`src/rtl/alu_pkg.sv`:
```
// alu_pkg: shared definitions for the ALU dispatcher.
//   - alu_op_e : 3-bit ALU opcode encoding
//   - instruction word field positions and widths
//   - state_e  : dispatcher FSM states
package alu_pkg;

  typedef enum logic [2:0] {
    OP_ADD = 3'b000,
    OP_SUB = 3'b001,
    OP_MUL = 3'b010,
    OP_DIV = 3'b011,
    OP_AND = 3'b100,
    OP_OR  = 3'b101,
    OP_SHL = 3'b110,
    OP_SHR = 3'b111
  } alu_op_e;

  localparam int INSTR_W = 15;
  localparam int OP_W    = 3;
  localparam int REG_W   = 4;
  localparam int OP_MSB  = 14;
  localparam int OP_LSB  = 12;
  localparam int RD_MSB  = 11;
  localparam int RD_LSB  = 8;
  localparam int RS1_MSB = 7;
  localparam int RS1_LSB = 4;
  localparam int RS2_MSB = 3;
  localparam int RS2_LSB = 0;

  // state   | meaning
  // IDLE    | ready for an instruction
  // EXEC    | operands held on the ALU, wait counter running
  // WB      | result written to rd, done pulsed
  typedef enum logic [1:0] {
    ST_IDLE = 2'd0,
    ST_EXEC = 2'd1,
    ST_WB   = 2'd2
  } state_e;

endpackage

```
`src/rtl/alu_regfile.sv`:
```
// alu_regfile: 16 x N register file, r0 hardwired to zero.
// Ports:
//   clk, rst_n            clock, async active-low reset (clears all entries)
//   we, waddr, wdata      synchronous write port (writes to r0 dropped)
//   raddr_a/rdata_a       combinational read port A
//   raddr_b/rdata_b       combinational read port B
//   dbg_addr/dbg_data     combinational debug read port
module alu_regfile #(
  parameter int N = 20
) (
  input  logic         clk,
  input  logic         rst_n,
  input  logic         we,
  input  logic [3:0]   waddr,
  input  logic [N-1:0] wdata,
  input  logic [3:0]   raddr_a,
  output logic [N-1:0] rdata_a,
  input  logic [3:0]   raddr_b,
  output logic [N-1:0] rdata_b,
  input  logic [3:0]   dbg_addr,
  output logic [N-1:0] dbg_data
);

  logic [N-1:0] mem [16];

  always_ff @(posedge clk or negedge rst_n) begin
    if (!rst_n) begin
      for (int i = 0; i < 16; i++) mem[i] <= '0;
    end else if (we && (waddr != 4'd0)) begin
      mem[waddr] <= wdata;
    end
  end

  assign rdata_a  = (raddr_a  == 4'd0) ? '0 : mem[raddr_a];
  assign rdata_b  = (raddr_b  == 4'd0) ? '0 : mem[raddr_b];
  assign dbg_data = (dbg_addr == 4'd0) ? '0 : mem[dbg_addr];

endmodule

```
`src/rtl/alu_dispatch.sv`:
```
// alu_dispatch: single-issue instruction dispatcher for an external ALU.
// Accepts one instruction at a time, reads operands from an internal
// 16 x N register file, holds them on the ALU for ALU_WAIT cycles, then
// writes the ALU result back to rd and pulses done.
// Ports:
//   clk, rst_n                 clock, async active-low reset
//   instr_valid/instr_ready    instruction handshake; instr = {op, rd, rs1, rs2}
//   alu_a, alu_b, alu_op       operands/opcode to the ALU (held between uses)
//   alu_result, alu_z          ALU result and zero flag, captured in WB
//   done                       one-cycle retire pulse
//   z_flag                     zero flag of the last retired instruction
//   err                        sticky divide-by-zero trap (only with
//                              ALU_DISPATCH_DIVZERO_TRAP_EN defined)
//   dbg_addr/dbg_data          debug register-file read
// Build option: ALU_DISPATCH_DIVZERO_TRAP_EN -- trap div-by-zero instead of
// writing all-ones.
module alu_dispatch
  import alu_pkg::*;
#(
  parameter int N        = 20,
  parameter int ALU_WAIT = 1
) (
  input  logic               clk,
  input  logic               rst_n,
  input  logic               instr_valid,
  output logic               instr_ready,
  input  logic [INSTR_W-1:0] instr,
  output logic [N-1:0]       alu_a,
  output logic [N-1:0]       alu_b,
  output logic [OP_W-1:0]    alu_op,
  input  logic [N-1:0]       alu_result,
  input  logic               alu_z,
  output logic               done,
  output logic               z_flag,
`ifdef ALU_DISPATCH_DIVZERO_TRAP_EN
  output logic               err,
`endif
  input  logic [3:0]         dbg_addr,
  output logic [N-1:0]       dbg_data
);

  localparam logic [3:0] WAIT_INIT = 4'(ALU_WAIT - 1);

  state_e           state, state_nxt;
  logic [3:0]       wait_cnt;
  logic [REG_W-1:0] rd_q;
  logic [N-1:0]     rdata_a, rdata_b;
  logic             accept, div_zero, wb_we, z_upd;
  logic [N-1:0]     wb_data;

  assign instr_ready = (state == ST_IDLE);
  assign accept      = instr_valid && instr_ready;
  assign div_zero    = (alu_op == OP_DIV) && (alu_b == '0);

`ifdef ALU_DISPATCH_DIVZERO_TRAP_EN
  assign wb_we   = (state == ST_WB) && !div_zero;
  assign z_upd   = wb_we;
  assign wb_data = alu_result;
`else
  assign wb_we   = (state == ST_WB);
  assign z_upd   = wb_we;
  assign wb_data = div_zero ? '1 : alu_result;
`endif

  alu_regfile #(.N(N)) u_regfile (
    .clk      (clk),
    .rst_n    (rst_n),
    .we       (wb_we),
    .waddr    (rd_q),
    .wdata    (wb_data),
    .raddr_a  (instr[RS1_MSB:RS1_LSB]),
    .rdata_a  (rdata_a),
    .raddr_b  (instr[RS2_MSB:RS2_LSB]),
    .rdata_b  (rdata_b),
    .dbg_addr (dbg_addr),
    .dbg_data (dbg_data)
  );

  always_comb begin
    state_nxt = state;
    case (state)
      ST_IDLE: if (instr_valid) state_nxt = ST_EXEC;
      ST_EXEC: if (wait_cnt == 4'd0) state_nxt = ST_WB;
      ST_WB:   state_nxt = ST_IDLE;
      default: state_nxt = ST_IDLE;
    endcase
  end

  always_ff @(posedge clk or negedge rst_n) begin
    if (!rst_n) begin
      state    <= ST_IDLE;
      wait_cnt <= '0;
      rd_q     <= '0;
      alu_a    <= '0;
      alu_b    <= '0;
      alu_op   <= '0;
      done     <= 1'b0;
      z_flag   <= 1'b0;
    end else begin
      state <= state_nxt;
      // done is registered on the EXEC->WB transition so it is high exactly
      // during the WB cycle.
      done  <= (state == ST_EXEC) && (wait_cnt == 4'd0);
      if (accept) begin
        rd_q     <= instr[RD_MSB:RD_LSB];
        alu_op   <= instr[OP_MSB:OP_LSB];
        alu_a    <= rdata_a;
        alu_b    <= rdata_b;
        wait_cnt <= WAIT_INIT;
      end else if ((state == ST_EXEC) && (wait_cnt != 4'd0)) begin
        wait_cnt <= wait_cnt - 4'd1;
      end
      if (z_upd) z_flag <= div_zero ? 1'b0 : alu_z;
    end
  end

`ifdef ALU_DISPATCH_DIVZERO_TRAP_EN
  always_ff @(posedge clk or negedge rst_n) begin
    if (!rst_n)                              err <= 1'b0;
    else if ((state == ST_WB) && div_zero)   err <= 1'b1;
  end
`endif

endmodule

```
`config.mk`:
```
export PLATFORM = asap7
export DESIGN_NAME = alu_dispatch
export DESIGN_NICKNAME = d
export VERILOG_FILES = /design/src/rtl/alu_pkg.sv /design/src/rtl/alu_regfile.sv /design/src/rtl/alu_dispatch.sv
export SDC_FILE = /design/constraint.sdc
export NUM_CORES = 1
export LEC_CHECK = 0
export BUFFER_PORTS_ARGS = -buffer_cell BUFx3_ASAP7_75t_R
export CAP_MARGIN = 20
export CORE_MARGIN = 1
export CORE_UTILIZATION = 45
export CORNER = TC
export CTS_BUF_LIST = BUFx4_ASAP7_75t_R BUFx8_ASAP7_75t_R
export CTS_CLUSTER_DIAMETER = 20
export DETAILED_ROUTE_END_ITERATION = 10
export PLACE_DENSITY_LB_ADDON = 0.08
export SETUP_SLACK_MARGIN = 10.0
export SYNTH_ARGS = -nofsm -noshare
export SYNTH_HDL_FRONTEND = slang
export SYNTH_SLANG_ARGS = --single-unit
```
`constraint.sdc`:
```
# times in ps, capacitances in fF
create_clock -name clk -period 360 [get_ports clk]
set_input_delay 54 -clock clk [delete_from_list [all_inputs] [get_ports clk]]
set_output_delay 54 -clock clk [all_outputs]
set_load 5 [all_outputs]
```
==> results.cfg, run 1 <==
[floorplan]
core_um2 = 796.1
start_util_pct = 45.66
dieHeight_um = 30.42
dieWidth_um = 30.42
placementRows = 104
die_area_um2 = 925.4
io_pins = 109

[cells_and_area]
num-fill-cells = 4372
seqCellArea_um2 = 134.6
fin_nets = 3482
final_core_util_pct = 52.84
mostFrequentLayoutCells = 494 x NAND2x1, 371 x BUFx3, 355 x DFFASRHQNx1, 355 x TIEHIx1, 352 x OA21x2
layout_commonest_cell = NAND2x1
area_delta_synth_final_pct = 15.72
drive_gt1_share_pct = 39.50
antenna_cells = 0
multi_input_area_um2 = 193.8

[routing]
postRouteAntennaNets = 0
highest_layer = M7
drt-initial-drc-count = 1067
drc = 0
m3_length_um = 6345
vias_per_cell = 8.708
wl_per_cell_um = 3.527
drt-m2-wl_um = 4246
wl_um = 13150
dr_wl_m4_um = 2164
dr.pass1.iters = 5
dr_total_vias = 32470

[critical_path]
crit_fanout = 24
cp-start-kind = primary input
cp_top_family = compound AO/OA/AOI/OAI gates
worst-setup-path-type = in2out
slowest_stage = OA211x2
timing.rr.end = u_regfile.mem[84]$_DFFE_PN0P_
critical_path_arrival_ps = 317
crit_start = dbg_addr[1]
reg2reg_slack_ps = 12
r2r_start = alu_b[5]$_DFFE_PN0P_
critPathMaxStageDelay_ps = 60
worstPathRequired_ps = 306
endpoint_kind = primary output
cpMostUsedCell = BUFx6f
reg2reg_depth = 7
path_cells = BUFx3 > INVx1 > BUFx6f > OA211x2 > OA21x2 > AO21x1 > AO21x2 > BUFx6f
path_buf_inv = 4

[clock_network]
h-tree-depth = 2
cts_buffer_depth = 3
clock_latency_ps = 90
numCtsBuffers = 47
clock_sinks = 355
cts_tree = built
cts-root-buf = BUFx8
path_clk_slew_ps = 15

[global_routing]
grt_max_degree = 103
grt_pass1_vias = 26870
grt_pass1_wl_um = 18250
grt_overflow = 0
track_usage_pct = 16.53

[run_status]
violations = negative setup slack
status = finished with violations

[power]
power_density_mw_per_mm2 = 15410
max-vdd-ir-drop_uv = 4004
leakagePower_uw = 0.3190

[place]
dp_slack_ps = 3.214
hpwl_um = 8567
gp_congestion = 0.6320
port_buffers = 108

[timing]
skew_ps = 6.644
max_freq_ghz = 2.694
worst_slew_pin_slew_ps = 229.3
period_minus_slack_ps = 371.2
rsz0062_at_grt = yes
drv_slew = 0
setup_viol = 11
hold_viol = 0
fin_ws_ps = -11.25
min_period_over_period_pct = 103.1
relSlewSlack_pct = 28.33

[yosys]
syn_area_per_cell_um2 = 0.1277
ys_seq_area_share_pct = 37.02
async_flop_share_pct = 100.0
synth_seq_cells = 355
netlist_area_um2 = 363.5
synth.yosys.warnings = 1
synth.distinct_cells = 35
syn_inst = 2846
ys.flop_type = DFFASRHQNx1

[run]
max_cap_violations = 0

[hold_path]
hold_class = in2async
-- worst reg2reg max path, delay by kind of cell (launching register included) --
kind	cells	stage delay [ps]
AND/OR/NAND/NOR	4	139
buffers and inverters	2	56
AO/OA/AOI/OAI	1	56
flip-flops	1	75
-- what timing repair did --
action                     in CTS  in global routing
setup buffers                 146                 49
cloned                          0                  1
gates resized for setup        13                 10
pin swaps                      61                 59
hold endpoints to repair       37                  0
hold buffers                   10                  0
setup endpoints to repair      20                147
-- final cells by class --
type / count / share of cell area [%]
Inverter: 260 / 2.749
Clock inverter: 4 / 0.05892
Clock buffer: 74 / 2.749
Tie cell: 355 / 3.691
Timing Repair Buffer: 461 / 10.87
Sequential cell: 355 / 31.99
Tap cell: 261 / 1.809
Multi-Input combinational cell: 1959 / 46.08
-- where the power goes --
part	switching [uW]	internal (uW)	leakage [uW]
clock	441	609	0.0156
combinational	1530	1790	0.247
sequential	367	1750	0.0566
total	2330	4150	0.319
-- how the worst max path moves through the flow --
stage	end	slack, ps	cells after the start
after floorplan	dbg_data[17]	58	7
after global placement	dbg_data[5]	4	8
after detailed placement	dbg_data[5]	3	8
after CTS	dbg_data[8]	-17	6
after global routing	dbg_data[5]	-18	6
final	dbg_data[8]	-11	8
-- synth_stat cells (5+ instances only) --
| cell | count | area share [%] |
|---|---|---|
| NOR2x1 | 30 | 0.72 |
| OR5x1 | 7 | 0.22 |
| NAND2x1 | 493 | 12 |
| OR4x1 | 8 | 0.22 |
| OA21x2 | 352 | 9.9 |
| AND2x2 | 107 | 2.6 |
| AND4x1 | 29 | 0.81 |
| INVx1 | 258 | 3.1 |
| OR3x1 | 104 | 2.5 |
| AOI22x1 | 23 | 0.92 |
| OA211x2 | 296 | 9.5 |
| AO221x1 | 48 | 1.9 |
| AO32x1 | 36 | 1.2 |
| BUFx4f | 5 | 0.16 |
| AO21x1 | 326 | 7.8 |
| BUFx2 | 183 | 3.7 |
| AND3x1 | 24 | 0.58 |
| NAND2x2 | 19 | 0.76 |
| OAI22x1 | 5 | 0.20 |
| BUFx3 | 45 | 1.1 |
| BUFx6f | 37 | 1.5 |
| DFFASRHQNx1 | 355 | 37 |
| OR2x2 | 33 | 0.79 |
-- flip-flops by register name, indices dropped and copies added (netlist names) --
| name | cells |
|---|---|
| z_flag | 1 |
| rd_q | 4 |
| alu_op | 3 |
| wait_cnt | 4 |
| alu_a | 20 |
| alu_b | 20 |
| state | 2 |
| u_regfile.mem | 300 |
| done | 1 |
-- stage by stage --
step	cells	hold slack [ps]	total power [uW]	TNS, ps	area, um2
after global routing	3729	4.139	6659	-195.7	420.6
final	3729	2.595	6480	-45.97	420.6
after CTS	3679	8.724	6338	-117.3	415.7
after detailed placement	3445	57.29	4991	0	390.1
after floorplan	3200	32.84	4492	0	379.0
after global placement	3445	57.51	4969	0	390.1
-- logic make-up (layout without fill, tap and decap cells) --
group	after synthesis	in the layout	share of synthesized area, %
AO/OA/AOI/OAI	1096	1096	31.78
AND/OR/NAND/NOR	861	862	21.46
buffers and inverters	532	799	9.679
flip-flops	355	355	37.02
other	1	355	0.01203
XOR/XNOR	1	1	0.04412
-- per-layer routing --
layer  vias up  GRT usage [%]
M7           -        0.05392
M6           2        0.06715
M5           6          3.044
M4         317          5.514
M3        3291          33.67
M2       18170          38.53
M1       10690              -
(Power assumes the default switching activity.)
==> run 2: changes to the inputs <==
--- a/config.mk
+++ b/config.mk
@@ -15,6 +15,7 @@
 export DETAILED_ROUTE_END_ITERATION = 10
 export PLACE_DENSITY_LB_ADDON = 0.08
 export SETUP_SLACK_MARGIN = 10.0
+export SKIP_LAST_GASP = 1
 export SYNTH_ARGS = -nofsm -noshare
 export SYNTH_HDL_FRONTEND = slang
 export SYNTH_SLANG_ARGS = --single-unit
==> run 2 against run 1 <==
The flow still finishes with violations (negative setup slack). Critical path depth unchanged. Hold slack improved by 0.50 ps. Final cell count barely moved. Clock skew about the same. Largest cell class unchanged. Largest power group unchanged. Highest routed layer unchanged.
==> results.cfg, run 2 (same netlist as run 1, synthesis figures left out) <==
[run_status]
status = finished with violations
violations = negative setup slack

[timing]
skew_ps = 6.612
hold_viol = 0
max_freq_ghz = 2.689
rsz0062_at_grt = yes
relSlewSlack_pct = 26.55
period_minus_slack_ps = 371.9
min_period_over_period_pct = 103.3
fin_ws_ps = -11.94
drv_slew = 0
worst_slew_pin_slew_ps = 235.0
setup_viol = 9

[hold_path]
hold_class = in2async

[power]
max-vdd-ir-drop_uv = 4020
leakagePower_uw = 0.3193
power_density_mw_per_mm2 = 15410

[critical_path]
worst-setup-path-type = in2out
worstPathRequired_ps = 306
cp_top_family = compound AO/OA/AOI/OAI gates
critical_path_arrival_ps = 318
slowest_stage = OA211x2
path_cells = BUFx3 > INVx1 > BUFx6f > OA211x2 > OA21x2 > AO21x1 > AO21x2 > BUFx6f
critPathMaxStageDelay_ps = 60
crit_fanout = 24
cp-start-kind = primary input
endpoint_kind = primary output
cpMostUsedCell = BUFx6f
path_buf_inv = 4

[global_routing]
grt_overflow = 0
track_usage_pct = 16.53
grt_pass1_vias = 26870
grt_pass1_wl_um = 18250
grt_max_degree = 103

[clock_network]
cts-root-buf = BUFx8
h-tree-depth = 2
cts_buffer_depth = 3
numCtsBuffers = 47
path_clk_slew_ps = 15
clock_sinks = 355
cts_tree = built
clock_latency_ps = 90

[place]
gp_congestion = 0.6320
dp_cells = 3445
hpwl_um = 8567
port_buffers = 108

[floorplan]
dieHeight_um = 30.42
placementRows = 104
die_area_um2 = 925.4
core_um2 = 796.1
dieWidth_um = 30.42
start_util_pct = 45.66
io_pins = 109

[cells_and_area]
area_delta_synth_final_pct = 15.77
fin_nets = 3484
reg.largest.list = u_regfile.mem (300), alu_a (20), alu_b (20)
multi_input_area_um2 = 193.8
drive_gt1_share_pct = 39.51
final_core_util_pct = 52.86
mostFrequentLayoutCells = 494 x NAND2x1, 373 x BUFx3, 355 x DFFASRHQNx1, 355 x TIEHIx1, 352 x OA21x2
instances_no_fill = 3731
largest_reg_flops = 300
seqCellArea_um2 = 134.6
layout_commonest_cell = NAND2x1
largest_register = u_regfile.mem
antenna_cells = 0
num-fill-cells = 4370

[routing]
wl_per_cell_um = 3.529
dr_total_vias = 32670
dr_wl_m4_um = 2176
m3_length_um = 6347
dr.pass1.iters = 8
wl_um = 13170
drt-m2-wl_um = 4245
vias_per_cell = 8.757
postRouteAntennaNets = 0
drt-initial-drc-count = 1120
highest_layer = M7
drc = 0

[run]
max_cap_violations = 0
[run 2: worst paths after layout]
check / slack, ps / start / cells after the start / endpoint
setup reg to reg: 16 / alu_b[5]$_DFFE_PN0P_ / 7 / u_regfile.mem[60]$_DFFE_PN0P_
setup / recovery: -12 / dbg_addr[1] / 8 / dbg_data[8]
min in group clk: 14 / alu_z / 4 / z_flag$_DFFE_PN0P_
max in group asynchronous: 271 / rst_n / 3 / u_regfile.mem[219]$_DFFE_PN0P_
hold / removal: 3 / rst_n / 3 / u_regfile.mem[80]$_DFFE_PN0P_
hold reg to reg: 71 / wait_cnt[3]$_DFFE_PN0P_ / 1 / wait_cnt[3]$_DFFE_PN0P_
[run 2: worst register-to-register path, stage by stage (launching register included)]
cell and delay (ps):
DFFASRHQNx1 73, AND4x1 38, AND5x2 48, NAND3x2 17, BUFx3 28, BUFx6f 28
NAND2x2 37, OA21x2 52
[run 2: cell type report]
cell class / count / area share, %
timing repair buffer: 463 / 10.91
inverter: 260 / 2.744
tap: 261 / 1.809
multi-input combinational: 1959 / 46.06
clock inverter: 4 / 0.05890
sequential: 355 / 31.98
tie: 355 / 3.690
clock buffer: 74 / 2.748
[run 2: metrics by stage]
| stage | power [uW] | worst slack [ps] | hold slack, ps | setup TNS, ps | instance area [um2] |
|---|---|---|---|---|---|
| 2_1_floorplan | 4492 | 58.22 | 32.84 | 0 | 379.0 |
| 3_3_place_gp | 4969 | 4.160 | 57.51 | 0 | 390.1 |
| 3_5_place_dp | 4991 | 3.214 | 57.29 | 0 | 390.1 |
| 4_1_cts | 6337 | -16.84 | 8.724 | -120.5 | 415.6 |
| 5_1_grt | 6663 | -17.70 | 4.139 | -194.6 | 420.8 |
| 6_report | 6485 | -11.94 | 3.093 | -43.87 | 420.8 |
[run 2: routing by layer]
layer / GRT usage, % / up-vias
M7: 0.05392 / -
M6: 0.06715 / 4
M3: 33.67 / 3332
M2: 38.54 / 18340
M1: - / 10690
M4: 5.514 / 295
M5: 3.044 / 14
[run 2: report_power, final]
part	total, uW	internal (uW)	leakage (uW)	switching (uW)
Clock	1050	609	0.0156	442
Sequential	2120	1750	0.0566	366
Combinational	3320	1790	0.247	1530
Total	6490	4150	0.319	2340
[run 2: timing repair]
action / CTS / global route
hold buffers: 10 / 0
gates resized for setup: 10 / 12
cloned: 0 / 1
pin swaps: 59 / 65
setup buffers: 146 / 51
setup endpoints to repair: 20 / 147
hold endpoints to repair: 37 / 0
==> run 3: changes to the inputs <==
--- a/config.mk
+++ b/config.mk
@@ -5,9 +5,9 @@
 export SDC_FILE = /design/constraint.sdc
 export NUM_CORES = 1
 export LEC_CHECK = 0
-export BUFFER_PORTS_ARGS = -buffer_cell BUFx3_ASAP7_75t_R
+export BUFFER_PORTS_ARGS = -buffer_cell BUFx2_ASAP7_75t_R
 export CAP_MARGIN = 20
-export CORE_MARGIN = 1
+export CORE_MARGIN = 0.5
 export CORE_UTILIZATION = 45
 export CORNER = TC
 export CTS_BUF_LIST = BUFx4_ASAP7_75t_R BUFx8_ASAP7_75t_R
==> run 3 against run 2 <==
The flow still finishes with violations (negative setup slack). Power down 0.60%. Global-route usage increased by 1.2 points. Combinational power is 4% lower.
==> results.cfg, run 3 (same netlist as run 1, synthesis figures left out) <==
[timing]
fin_ws_ps = -13.05
skew_ps = 6.379
period_minus_slack_ps = 373.0
max_freq_ghz = 2.681
rsz0062_at_grt = yes
min_period_over_period_pct = 103.6
relSlewSlack_pct = 41.10
fin_hold_ws_ps = 5.348
drv_slew = 0
setup_viol = 12
hold_viol = 0
fin_tns_setup_ps = -89.90
worst_slew_pin_slew_ps = 188.5

[floorplan]
dieWidth_um = 29.42
placementRows = 105
io_pins = 109
start_util_pct = 45.23
die_area_um2 = 865.6
dieHeight_um = 29.42
core_um2 = 803.7

[cells_and_area]
largest_register = u_regfile.mem
antenna_cells = 0
drive_gt1_share_pct = 38.94
num-fill-cells = 4420
multi_input_area_um2 = 193.8
layout_commonest_cell = NAND2x1
fin_nets = 3456
seqCellArea_um2 = 134.6
reg.largest.list = u_regfile.mem (300), alu_a (20), alu_b (20)
mostFrequentLayoutCells = 493 x NAND2x1, 355 x DFFASRHQNx1, 355 x TIEHIx1
largest_reg_flops = 300
area_delta_synth_final_pct = 14.73
instances_no_fill = 3709
final_core_util_pct = 51.89

[power]
p_sw_uw = 2337
p_comb_share_pct = 49.5
leakagePower_uw = 0.3122
finalPower_uw = 6446
internal-power_uw = 4109
clkPwrFrac_pct = 17.3
seqPwrFrac_pct = 33.1
power_density_mw_per_mm2 = 15460
swShare_pct = 36.25
max-vdd-ir-drop_uv = 3970

[routing]
vias_per_cell = 8.718
wl_um = 13070
dr_total_vias = 32330
dr.pass1.iters = 5
drt-initial-drc-count = 1009
drc = 0
wl_per_cell_um = 3.523
postRouteAntennaNets = 0

[global_routing]
track_usage_pct = 17.70
grt_overflow = 0
grt_pass1_wl_um = 18000
grt_pass1_vias = 26460
grt_max_degree = 57

[critical_path]
endpoint_kind = primary output
worstPathRequired_ps = 306
critical_path_arrival_ps = 319
cp-start-kind = flip-flop
crit_fanout = 4
worst-setup-path-type = reg2out
reg2reg_depth = 6

[run_status]
status = finished with violations
violations = negative setup slack

[clock_network]
numCtsBuffers = 48
cts-root-buf = BUFx8
clock_latency_ps = 91
cts_tree = built
h-tree-depth = 2
path_clk_slew_ps = 15
clock_sinks = 355
cts_buffer_depth = 3

[place]
gp_congestion = 0.6211
hpwl_um = 8724
dp_cells = 3462
port_buffers = 108

[run]
max_cap_violations = 0

[hold_path]
hold_class = in2async
[run 3: path summary, 6_finish.rpt]
check                                         startpoint                        endpoint  slack, ps
hold reg to reg                     alu_a[4]$_DFFE_PN0P_            alu_a[4]$_DFFE_PN0P_         70
min in group clk                                   alu_z              z_flag$_DFFE_PN0P_         16
max in group asynchronous                          rst_n  u_regfile.mem[211]$_DFFE_PN0P_        272
setup / recovery           u_regfile.mem[42]$_DFFE_PN0P_                     dbg_data[2]        -13
hold / removal                                     rst_n  u_regfile.mem[129]$_DFFE_PN0P_          5
setup reg to reg                   alu_b[19]$_DFFE_PN0P_   u_regfile.mem[95]$_DFFE_PN0P_         13
[run 3: repair_timing]
item                                   4_1_cts  5_1_grt
setup endpoints to repair                   20       27
pin swaps                                   72       14
endpoints found under the hold margin       42        0
setup buffers                              124       30
hold buffers                                10        0
gates resized for setup                     27        4
[run 3: worst max-delay path: stages, from the launching register on]
cell and delay [ps]:
DFFASRHQNx1 72, NAND2x1 13, OA211x2 36, OR3x1 29, AND3x1 21, AO21x2 32
BUFx6f 23
[run 3: power by group through the flow]
stage,Clock (uW),Sequential (uW),Combinational [uW]
detailed placement,0,2270,2690
global route,1160,2160,3290
CTS,1120,2130,3080
global placement,0,2270,2670
finish,1120,2140,3190
floorplan,0,2190,2300
[run 3: area by class of cell]
class	instances	area share (%)
Clock buffer	74	2.930
Tap cell	263	1.839
Timing Repair Buffer	435	9.887
Sequential cell	355	32.27
Clock inverter	9	0.1468
Tie cell	355	3.723
Multi-Input combinational cell	1958	46.46
Inverter	260	2.748
[run 3: metal layers]
layer	share of wire, %	wire, um	track usage [%]	vias to the layer above
M7	0	0	0	-
M1	-	-	-	10640
M5	2.7	354	2.947	4
M6	0.015	2	0	0
M4	15	1987	5.773	329
M2	33	4350	41.35	18340
M3	49	6373	36.39	3020
[run 3: through the flow]
stage	instance area, um2	setup WS (ps)
finish	417.0	-13.05
global route	417.0	-25.91
CTS	414.3	-17.75
detailed placement	389.4	4.627
global placement	389.4	3.243
floorplan	379.0	58.22
